<file path="src/rtl/twos_pkg.sv">
// Shared types and constants for the two's-complement to sign-magnitude decoder.
// Holds the FSM state encoding, the default width and the bit-counter sizing helper.
package twos_pkg;

   typedef enum logic [1:0] {
      IDLE,
      SHIFT,
      DONE
   } state_t;

   localparam int TWOS_W = 4;

   // Bits needed to count from 0 up to width inclusive
   function automatic int cnt_w(input int width);
      return $clog2(width + 1);
   endfunction

endpackage

</file>
<file path="src/rtl/twos_serial_bit.sv">
// One serial step of the "copy through first 1, then invert" negation rule.
// Keeps the seen_one history and emits the magnitude bit for the current input bit.
module twos_serial_bit
   import twos_pkg::*;
(
   input  logic clk,
   input  logic rst,
   input  logic en,
   input  logic clear,
   input  logic b,
   input  logic sign,
   output logic obit
);

   logic seen_one;

   // Remember whether a 1 has already passed through in this word
   always_ff @(posedge clk or posedge rst) begin
      if (rst) begin
         seen_one <= 1'b0;
      end else if (clear) begin
         seen_one <= 1'b0;
      end else if (en) begin
         seen_one <= seen_one | b;
      end
   end

   // Positive words pass unchanged; negative words invert after the first 1
   always_comb begin
      obit = b;
      if (sign && seen_one) begin
         obit = ~b;
      end
   end

endmodule

</file>
<file path="src/rtl/twos_to_signmag.sv">
// Bit-serial two's-complement to sign-magnitude decoder with valid/ready on both sides.
// Optional macro TWOS_TO_SIGNMAG_FASTPOS_EN lets positive words bypass the serial pass.
module twos_to_signmag
   import twos_pkg::*;
#(
   parameter int WIDTH = TWOS_W
)
(
   input  logic             clk,
   input  logic             rst,
   input  logic             in_valid,
   output logic             in_ready,
   input  logic [WIDTH-1:0] x,
   output logic             out_valid,
   input  logic             out_ready,
   output logic             sign,
   output logic [WIDTH-1:0] mag
);

   localparam int CW = cnt_w(WIDTH);

   state_t           state;
   state_t           state_nxt;
   logic [WIDTH-1:0] sreg;
   logic [CW-1:0]    cnt;
   logic             accept;
   logic             shift_en;
   logic             fast_load;
   logic             last_bit;
   logic             obit;

   assign in_ready = (state == IDLE) & ~rst;
   assign last_bit = (cnt == CW'(WIDTH - 1));

   twos_serial_bit u_bit (
      .clk   (clk),
      .rst   (rst),
      .en    (shift_en),
      .clear (accept),
      .b     (sreg[0]),
      .sign  (sign),
      .obit  (obit)
   );

   // State register
   always_ff @(posedge clk or posedge rst) begin
      if (rst) begin
         state <= IDLE;
      end else begin
         state <= state_nxt;
      end
   end

   // Next-state and datapath strobes
   always_comb begin
      state_nxt = state;
      accept    = 1'b0;
      shift_en  = 1'b0;
      fast_load = 1'b0;
      unique case (state)
         IDLE: begin
            if (in_valid) begin
               accept    = 1'b1;
               state_nxt = SHIFT;
            end
         end
         SHIFT: begin
`ifdef TWOS_TO_SIGNMAG_FASTPOS_EN
            if (!sign) begin
               fast_load = 1'b1;
               state_nxt = DONE;
            end else begin
               shift_en = 1'b1;
               if (last_bit) begin
                  state_nxt = DONE;
               end
            end
`else
            shift_en = 1'b1;
            if (last_bit) begin
               state_nxt = DONE;
            end
`endif
         end
         DONE: begin
            if (out_ready) begin
               state_nxt = IDLE;
            end
         end
         default: begin
            state_nxt = IDLE;
         end
      endcase
   end

   // Capture, serial shift and result registers
   always_ff @(posedge clk or posedge rst) begin
      if (rst) begin
         sreg      <= '0;
         cnt       <= '0;
         sign      <= 1'b0;
         mag       <= '0;
         out_valid <= 1'b0;
      end else begin
         out_valid <= (state_nxt == DONE);
         if (accept) begin
            sreg <= x;
            cnt  <= '0;
            sign <= x[WIDTH-1];
            mag  <= '0;
         end
         if (shift_en) begin
            sreg <= {1'b0, sreg[WIDTH-1:1]};
            cnt  <= cnt + CW'(1);
            mag  <= {obit, mag[WIDTH-1:1]};
         end
         if (fast_load) begin
            mag <= sreg;
         end
      end
   end

endmodule

</file>
<file path="config.mk">
export PLATFORM = ihp-sg13g2
export DESIGN_NAME = twos_to_signmag
export DESIGN_NICKNAME = d
export VERILOG_FILES = /design/src/rtl/twos_pkg.sv /design/src/rtl/twos_serial_bit.sv /design/src/rtl/twos_to_signmag.sv
export SDC_FILE = /design/constraint.sdc
export NUM_CORES = 1
export LEC_CHECK = 0
export BUFFER_PORTS_ARGS = -buffer_cell sg13g2_buf_1
export CAP_MARGIN = 5
export CORE_AREA = 20 20 83 86
export DETAILED_ROUTE_END_ITERATION = 12
export DIE_AREA = 0 0 103 106
export PLACE_DENSITY = 0.55
export SETUP_SLACK_MARGIN = 0.4
export SLEW_MARGIN = 20
export SYNTH_ARGS = -nofsm -noshare
export SYNTH_HDL_FRONTEND = slang
export SYNTH_HIERARCHICAL = 1
export SYNTH_SLANG_ARGS = --single-unit
</file>
<file path="constraint.sdc">
create_clock -name clk -period 1.15 [get_ports clk]
set_input_delay 0.115 -clock clk [delete_from_list [all_inputs] [get_ports clk]]
set_output_delay 0.115 -clock clk [all_outputs]
set_load 0.02 [all_outputs]
</file>
==> results of run 1 <==
-- cell usage in the layout (no fill, tap or decap), types with 4 or more instances in the layout --
cell type / n
buf_1: 16
o21ai_1: 12
inv_1: 7
a21o_1: 5
a22oi_1: 4
and2_1: 5
dfrbpq_1: 13
buf_2: 10
-- cell type report --
cell class	count	area, µm²	share of cell area [%]
Timing Repair Buffer	23	208.7	13.63
Multi-Input combinational cell	47	493.5	32.23
Clock inverter	1	5.443	0.3555
Sequential cell	15	738.5	48.22
Clock buffer	5	45.36	2.962
Inverter	7	39.92	2.607
-- worst max-delay path, cell delays in order (launching register included) --
cell and delay [ns]:
dfrbpq_2 0.20, buf_8 0.08, nor3_2 0.08, buf_2 0.11
-- synth_stat cells, drive strengths merged --
library cell,number
nor2b,4
inv,7
xnor2,1
dfrbpq,15
nor2,4
nor3,2
nand2,3
a22oi,4
a21o,5
nand3,1
o21ai,12
mux2,2
and2,5
or2,1
buf,2
a21oi,3
-- timing repair --
action                                  in CTS  in global routing
gates cloned                                 0                  0
pin swaps                                    2                  4
setup buffers                                5                  0
endpoints found under the setup margin      14                 14
gates resized for setup                     11                  5
-- power groups by stage --
stage / clock (mW) / sequential [mW] / combinational, mW
floorplan: 0 / 1.14 / 0.396
global placement: 0 / 1.11 / 0.518
detailed placement: 0 / 1.12 / 0.524
CTS: 0.214 / 1.11 / 0.620
global route: 0.236 / 1.13 / 0.703
finish: 0.212 / 1.11 / 0.632
-- registers in the layout (all words and copies together), names as in the netlist --
name,cells
sign,1
state,1
u_bit/seen_one,1
cnt,3
sreg,4
mag,4
out_valid,1
-- layer usage --
metal,wire length (µm),vias up
Metal4,23,0
Metal1,-,305
Metal3,1212,5
Metal2,1146,274
Metal5,0,-
-- cell families after synthesis --
kind of cell    share of synthesized area (%)
flops                                   56.65
simple gates                            13.57
mux                                     2.798
buf+inv                                 7.134
xor+xnor                                1.119
compound gates                          18.73
-- path summary, 6_finish.rpt --
check / endpoint / slack (ns) / depth (start not counted)
worst max-delay path: in_ready / 0.36 / 3
worst min-delay path: out_valid$_DFF_PP0_ / 0.11 / 3
worst max register to register: mag[0]$_DFFE_PP0P_ / 0.39 / 5
worst min register to register: u_bit/seen_one$_DFFE_PP0P_ / 0.30 / 2
max in group asynchronous: mag[3]$_DFFE_PP0P_ / 0.60 / 3
min in group asynchronous: u_bit/seen_one$_DFFE_PP0P_ / 0.16 / 2
==> impl_metrics.env, run 1 <==
export IMPL_grt_pass1_vias=627
export IMPL_dieArea_um2=10920
export IMPL_dpl_instance_area_um2=1375
export IMPL_post_route_cells_drive_above_1_share_pct=22.45
export IMPL_finish_utilization_pct=40.58
export IMPL_port_buffers=14
export IMPL_swShare_pct=27.94
export IMPL_dieWidth_um=103
export IMPL_clock_root_buffer="buf_2"
export IMPL_finalNonFillerCells=98
export IMPL_grt_util_all_layers_pct=3.516
export IMPL_rsz0062_at_grt="true"
export IMPL_ys_warn_count=4
export IMPL_max_freq_mhz=1268
export IMPL_nWellTaps=0
export IMPL_final_area_um2=1531
export IMPL_clock_latency_ns=0.19
export IMPL_die_height_um=106
export IMPL_metal3_usage_pct=6.221
export IMPL_p_total_mw=1.953
export IMPL_fin_setup_tns_ns=0
export IMPL_path_clk_slew_ns=0.05
export IMPL_startpoint_type="flip-flop"
export IMPL_synth_cells=71
export IMPL_path_class="flip-flop to output port"
export IMPL_place_gp_congestion=0.4987
export IMPL_ys_ff_latch=15
export IMPL_peakVddDrop_uv=4466
export IMPL_core_area_um2=3774
export IMPL_use_metal4_pct=0
export IMPL_fin_crit_sh_pct=68.56
export IMPL_hp_class="input port to flip-flop"
export IMPL_syn_cell_area_um2=1297
export IMPL_numClockSinks=15
export IMPL_antenna_cells=0
export IMPL_finalClockSkew_ns=0.008505
export IMPL_firstDrtPassIters=4
export IMPL_grt_max_degree=9
export IMPL_seqPwrFrac_pct=56.8
export IMPL_syn_avg_cell_area_um2=18.27
export IMPL_clk_path_buf_depth=2
export IMPL_antenna_found_initial=0
export IMPL_grt_overflow_total=0
export IMPL_fillerInstances=255
export IMPL_fin_crit_ns=0.7884
export IMPL_yosysSeqAreaShare_pct=56.65
export IMPL_cp_max_fo=7
export IMPL_reg2reg_from="out_valid$_DFF_PP0_"
export IMPL_clockPowerShare_pct=10.8
export IMPL_area_delta_synth_final_pct=18.04
export IMPL_rows=16
export IMPL_vias=584
export IMPL_maxCapViolCount=0
export IMPL_busiest_layer="Metal2"
export IMPL_fin_ws_ns=0.3616
export IMPL_start_util_pct=34.38
export IMPL_place_hpwl_um=1691
export IMPL_p_per_area_nw_per_um2=1276
export IMPL_synth_top_area_share_pct=56.65
export IMPL_grtUsagemetal2_pct=8.092
export IMPL_wl_per_cell_um=24.30
export IMPL_cp_startpoint="out_valid$_DFF_PP0_"
export IMPL_cts_tree="done"
export IMPL_cts_hold_buf=0
export IMPL_arrival_ns=0.67
export IMPL_dp_cells=87
export IMPL_status="finished clean"
export IMPL_cp_end_kind="output port"
export IMPL_max_slew_worst_pin_slew_ns=0.2284
export IMPL_worstPathRequired_ns=1.03
export IMPL_hp_start="out_ready"
export IMPL_drt_iter0_drc=46
export IMPL_ant_nets=0
export IMPL_pwr_share_comb_pct=32.3
export IMPL_hold_violations=0
export IMPL_syn_nets=79
export IMPL_cts_buffers=5
export IMPL_yosysTopAreaCell="dfrbpq_1"
export IMPL_slew_viol_final=0
export IMPL_cellLeakagePower_nw=143.6
export IMPL_cts_max_level=2
export IMPL_wirelength_um=2381
export IMPL_grt_first_pass_wirelength_um=3974
export IMPL_setup_viol=0
export IMPL_nNetsFinal=107
export IMPL_via_per_inst=5.959
export IMPL_synthDistinctLibCells=19
export IMPL_drv_fanout=0
export IMPL_place_ws_ns=0.3133
export IMPL_whs_ns=0.1131
export IMPL_ios=15
export IMPL_drc=0
export IMPL_switching_power_uw=545.8
export IMPL_max_slew_margin_pct=90.89
export IMPL_p_int_mw=1.407
export IMPL_synthTopCellsByArea="dfrbpq_1 57%, o21ai_1 8.4%, a21o_1 4.9%"
(Power assumes the default switching activity.)
==> run 2, diff against run 1 <==
==> constraint.sdc (replaced) <==
create_clock -name clk -period 0.8 [get_ports clk]
set_input_delay 0.08 -clock clk [delete_from_list [all_inputs] [get_ports clk]]
set_output_delay 0.08 -clock clk [all_outputs]
set_load 0.02 [all_outputs]
==> impl_metrics.env, run 2 (synthesized netlist as in run 1, its figures left out) <==
export IMPL_status="finished clean"
export IMPL_hold_violations=0
export IMPL_rsz0062_at_grt="true"
export IMPL_p_per_area_nw_per_um2=1792
export IMPL_clock_root_buffer="buf_2"
export IMPL_numClockSinks=15
export IMPL_ios=15
export IMPL_port_buffers=14
export IMPL_startpoint_type="flip-flop"
export IMPL_nNetsFinal=119
export IMPL_grt_util_all_layers_pct=3.333
export IMPL_dieArea_um2=10920
export IMPL_clk_path_buf_depth=2
export IMPL_max_freq_mhz=1306
export IMPL_reg_top3="mag x4, sreg x4, cnt x3"
export IMPL_fin_crit_sh_pct=95.70
export IMPL_setup_viol=0
export IMPL_area_delta_synth_final_pct=35.80
export IMPL_vias=589
export IMPL_worstPathRequired_ns=0.72
export IMPL_grt_first_pass_wirelength_um=3801
export IMPL_place_hpwl_um=1641
export IMPL_rows=16
export IMPL_hp_class="input port to flip-flop"
export IMPL_cp_end_kind="output port"
export IMPL_grt_overflow_total=0
export IMPL_peakVddDrop_uv=7086
export IMPL_firstDrtPassIters=2
export IMPL_maxCapViolCount=0
export IMPL_arrival_ns=0.69
export IMPL_cts_hold_buf=0
export IMPL_ant_nets=0
export IMPL_cellLeakagePower_nw=138.7
export IMPL_grt_pass1_vias=629
export IMPL_slew_viol_final=0
export IMPL_max_slew_margin_pct=95.01
export IMPL_path_class="flip-flop to output port"
export IMPL_final_common_cell="buf_2"
export IMPL_max_slew_worst_pin_slew_ns=0.1251
export IMPL_clock_latency_ns=0.19
export IMPL_die_height_um=106
export IMPL_drc=0
export IMPL_grt_max_degree=9
export IMPL_start_util_pct=34.38
export IMPL_p_total_mw=3.158
export IMPL_fin_crit_ns=0.7656
export IMPL_whs_ns=0.07983
export IMPL_drv_fanout=0
export IMPL_cts_buffers=5
export IMPL_dieWidth_um=103
export IMPL_place_gp_congestion=0.5017
export IMPL_cts_max_level=2
export IMPL_cp_max_fo=5
export IMPL_nWellTaps=0
export IMPL_via_per_inst=5.306
export IMPL_wl_per_cell_um=21.69
export IMPL_cts_tree="done"
export IMPL_wirelength_um=2408
export IMPL_core_area_um2=3774
export IMPL_post_route_cells_drive_above_1_share_pct=38.74
export IMPL_antenna_cells=0
export IMPL_final_cell_mix="17 x buf_2, 16 x buf_1, 12 x o21ai_1"
export IMPL_path_clk_slew_ns=0.06
export IMPL_antenna_found_initial=0
export IMPL_finalClockSkew_ns=0.009343
export IMPL_drt_iter0_drc=5
[run 2: cell types whose count changed in the layout (fill, tap and decap cells not counted), sizes merged]
cell	previous run	this run
buf	28	41
[run 2: final timing paths]
check	startpoint	end	slack [ns]	depth (start not counted)
min	x[3]	sign$_DFFE_PP0P_	0.08	3
max reg2reg	out_valid$_DFF_PP0_	sreg[0]$_DFFE_PP0P_	0.05	5
min reg2reg	u_bit/seen_one$_DFFE_PP0P_	u_bit/seen_one$_DFFE_PP0P_	0.30	2
min in group asynchronous	rst	u_bit/seen_one$_DFFE_PP0P_	0.13	2
max	out_valid$_DFF_PP0_	in_ready	0.03	3
max in group asynchronous	rst	mag[1]$_DFFE_PP0P_	0.45	3
[run 2: final cells by class]
type | count | area (µm²)
Fill cell | 225 | 2012
Sequential cell | 15 | 745.7
Multi-Input combinational cell | 47 | 509.8
Timing Repair Buffer | 35 | 406.4
Clock buffer | 6 | 52.62
Inverter | 7 | 41.73
Clock inverter | 1 | 5.443
[run 2: metrics by stage]
step / worst slack, ns / utilization, % / cells / cell area (µm²) / setup TNS, ns
2_1_floorplan: 0.09138 / - / 71 / 1319 / 0
3_3_place_gp: 0.05348 / 37.60 / 90 / 1419 / 0
3_5_place_dp: 0.04100 / 37.60 / 90 / 1419 / 0
4_1_cts: 0.03257 / 44.18 / 105 / 1667 / 0
5_1_grt: -0.004963 / 46.68 / 111 / 1762 / -0.004963
6_report: 0.03438 / 46.68 / 111 / 1762 / 0
[run 2: timing repair]
action | 4_1_cts | 5_1_grt
gates cloned | 0 | 0
resized for setup | 27 | 7
pin swaps | 8 | 8
setup endpoints to repair | 22 | 22
setup buffers | 8 | 6
[run 2: layer usage]
metal | vias to the layer above | global-route usage (%) | wire length [µm] | part of all wire, %
Metal1 | 331 | - | - | -
Metal5 | - | 0 | 0 | 0
Metal3 | 0 | 5.497 | 1092 | 45
Metal4 | 0 | 0 | 0 | 0
Metal2 | 258 | 8.230 | 1315 | 55
[run 2: report_power, final]
group	total, mW	internal [mW]	switching [mW]
Clock	0.318	0.141	0.177
Combinational	1.20	0.701	0.502
Sequential	1.64	1.46	0.172
[run 2: worst max-delay path, stage by stage (launching register included)]
cell	delay, ns
dfrbpq_2	0.21
buf_2	0.09
nor3_2	0.09
buf_2	0.11
==> run 3, diff against run 2 <==
--- a/config.mk
+++ b/config.mk
@@ -10,6 +10,7 @@
 export CORE_AREA = 20 20 83 86
 export DETAILED_ROUTE_END_ITERATION = 12
 export DIE_AREA = 0 0 103 106
+export GPL_TIMING_DRIVEN = 0
 export PLACE_DENSITY = 0.55
 export SETUP_SLACK_MARGIN = 0.4
 export SLEW_MARGIN = 20
==> constraint.sdc (replaced) <==
create_clock -name clk -period 0.9 [get_ports clk]
set_input_delay 0.09 -clock clk [delete_from_list [all_inputs] [get_ports clk]]
set_output_delay 0.09 -clock clk [all_outputs]
set_load 0.02 [all_outputs]
==> impl_metrics.env, run 3 (synthesized netlist as in run 1, its figures left out) <==
export IMPL_fin_crit_ns=0.8190
export IMPL_clk_path_buf_depth=2
export IMPL_grt_util_all_layers_pct=3.651
export IMPL_place_gp_congestion=0.4960
export IMPL_r2r_slack_ns=0.08
export IMPL_path_clk_slew_ns=0.05
export IMPL_ios=15
export IMPL_reg2reg_depth=6
export IMPL_cts_max_level=2
export IMPL_cp_end_kind="flip-flop"
export IMPL_setup_viol=0
export IMPL_fin_crit_sh_pct=91.00
export IMPL_final_cell_mix="20 x buf_1, 12 x o21ai_1, 10 x buf_2"
export IMPL_grt_max_degree=9
export IMPL_grt_overflow_total=0
export IMPL_whs_path_depth=3
export IMPL_dieArea_um2=10920
export IMPL_core_area_um2=3774
export IMPL_use_metal4_pct=0
export IMPL_fillerInstances=219
export IMPL_cpPeakStageDelay_ns=0.21
export IMPL_firstDrtPassIters=4
export IMPL_place_hpwl_um=1758
export IMPL_antenna_cells=0
export IMPL_max_slew_margin_pct=90.47
export IMPL_nWellTaps=0
export IMPL_hp_class="input port to flip-flop"
export IMPL_final_common_cell="buf_1"
export IMPL_finalNonFillerCells=113
export IMPL_max_freq_mhz=1221
export IMPL_slowest_stage="dfrbpq_2"
export IMPL_arrival_ns=0.88
export IMPL_hp_start="x[3]"
export IMPL_wl_metal2_um=1288
export IMPL_grt_first_pass_wirelength_um=4082
export IMPL_wl_metal4_um=37
export IMPL_start_util_pct=34.38
export IMPL_wl_per_cell_um=22.96
export IMPL_port_buffers=14
export IMPL_grtUsagemetal2_pct=8.046
export IMPL_via_per_inst=5.425
export IMPL_slew_viol_final=0
export IMPL_dpl_instance_area_um2=1457
export IMPL_whs_ns=0.08667
export IMPL_cts_tree="done"
export IMPL_startpoint_type="flip-flop"
export IMPL_ant_nets=0
export IMPL_hold_violations=0
export IMPL_grt_pass1_vias=694
export IMPL_rsz0062_at_grt="true"
export IMPL_peakVddDrop_uv=11280
export IMPL_metal3_usage_pct=6.715
export IMPL_r2r_end="state[0]$_DFF_PP0_"
export IMPL_status="finished clean"
export IMPL_dieWidth_um=103
export IMPL_finalClockSkew_ns=0.009350
export IMPL_antenna_found_initial=0
export IMPL_worstPathRequired_ns=0.96
export IMPL_cellLeakagePower_nw=131.2
export IMPL_final_area_um2=1949
export IMPL_reg2reg_from="state[0]$_DFF_PP0_"
export IMPL_clock_latency_ns=0.18
export IMPL_wirelength_um=2595
export IMPL_busiest_layer="Metal2"
export IMPL_p_per_area_nw_per_um2=1628
export IMPL_max_slew_worst_pin_slew_ns=0.2390
export IMPL_crit_chain="buf_16, buf_8, o21ai_1, buf_2, buf_1, a21oi_2"
export IMPL_area_delta_synth_final_pct=50.21
export IMPL_post_route_cells_drive_above_1_share_pct=35.40
export IMPL_cts_hold_buf=0
export IMPL_fin_setup_tns_ns=0
export IMPL_die_height_um=106
export IMPL_dp_cells=89
export IMPL_cp_max_fo=3
export IMPL_cts_buffers=5
export IMPL_numClockSinks=15
export IMPL_reg_top3="mag x4, sreg x4, cnt x3"
export IMPL_maxCapViolCount=0
export IMPL_critPathBufInv=4
export IMPL_p_total_mw=3.172
export IMPL_path_class="flip-flop to flip-flop"
export IMPL_drc=0
export IMPL_drv_fanout=0
export IMPL_cp_top_family="buffers and inverters"
export IMPL_drt_iter0_drc=29
export IMPL_nNetsFinal=120
export IMPL_vias=613
export IMPL_hold_end="sreg[3]$_DFFE_PP0P_"
export IMPL_wl_metal3_um=1269
export IMPL_rows=16
export IMPL_clock_root_buffer="buf_2"
run 3: cell type report:
type                            instances  area, µm²  area share (%)
Inverter                                7      41.73           2.142
Clock inverter                          1      5.443          0.2793
Sequential cell                        15      747.5           38.36
Timing Repair Buffer                   34      522.5           26.82
Clock buffer                            7      59.88           3.073
Buffer                                  2      68.95           3.538
Multi-Input combinational cell         47      502.6           25.79
run 3: power breakdown:
part,total [mW],switching (mW),internal [mW]
Sequential,1.45,0.144,1.31
Clock,0.293,0.155,0.138
Combinational,1.43,0.524,0.905
run 3: worst register-to-register path, delay by kind of cell, from the launching register on:
family,cells,stage delay (ns)
AO/OA/AOI/OAI,2,0.14
buffers and inverters,4,0.35
flip-flops,1,0.21
run 3: worst max-delay path by stage:
stage / start / end / slack, ns / cells past startpoint
6_report: state[0]$_DFF_PP0_ / state[0]$_DFF_PP0_ / 0.08 / 6
5_1_grt: out_valid$_DFF_PP0_ / state[0]$_DFF_PP0_ / 0.02 / 6
4_1_cts: out_valid$_DFF_PP0_ / in_ready / 0.06 / 4
3_5_place_dp: state[0]$_DFF_PP0_ / sign$_DFFE_PP0P_ / -0.03 / 5
3_3_place_gp: state[0]$_DFF_PP0_ / mag[3]$_DFFE_PP0P_ / 0.05 / 3
2_1_floorplan: state[0]$_DFF_PP0_ / mag[0]$_DFFE_PP0P_ / 0.19 / 3
run 3: repair_timing:
item | CTS | global route
setup buffers | 11 | 5
gates resized for setup | 33 | 8
setup endpoints to repair | 22 | 22
pin swaps | 6 | 6
run 3: layer usage:
layer,up-vias,part of all wire (%)
Metal1,336,-
Metal2,267,50
Metal3,10,49
Metal4,0,1.4
Metal5,-,0
run 3: through the flow:
| step | utilization (%) | setup slack (ns) |
|---|---|---|
| 2_1_floorplan | - | 0.1907 |
| 3_3_place_gp | 37.84 | 0.05391 |
| 3_5_place_dp | 38.61 | -0.03118 |
| 4_1_cts | 48.37 | 0.06358 |
| 5_1_grt | 51.63 | 0.01985 |
| 6_report | 51.63 | 0.08104 |
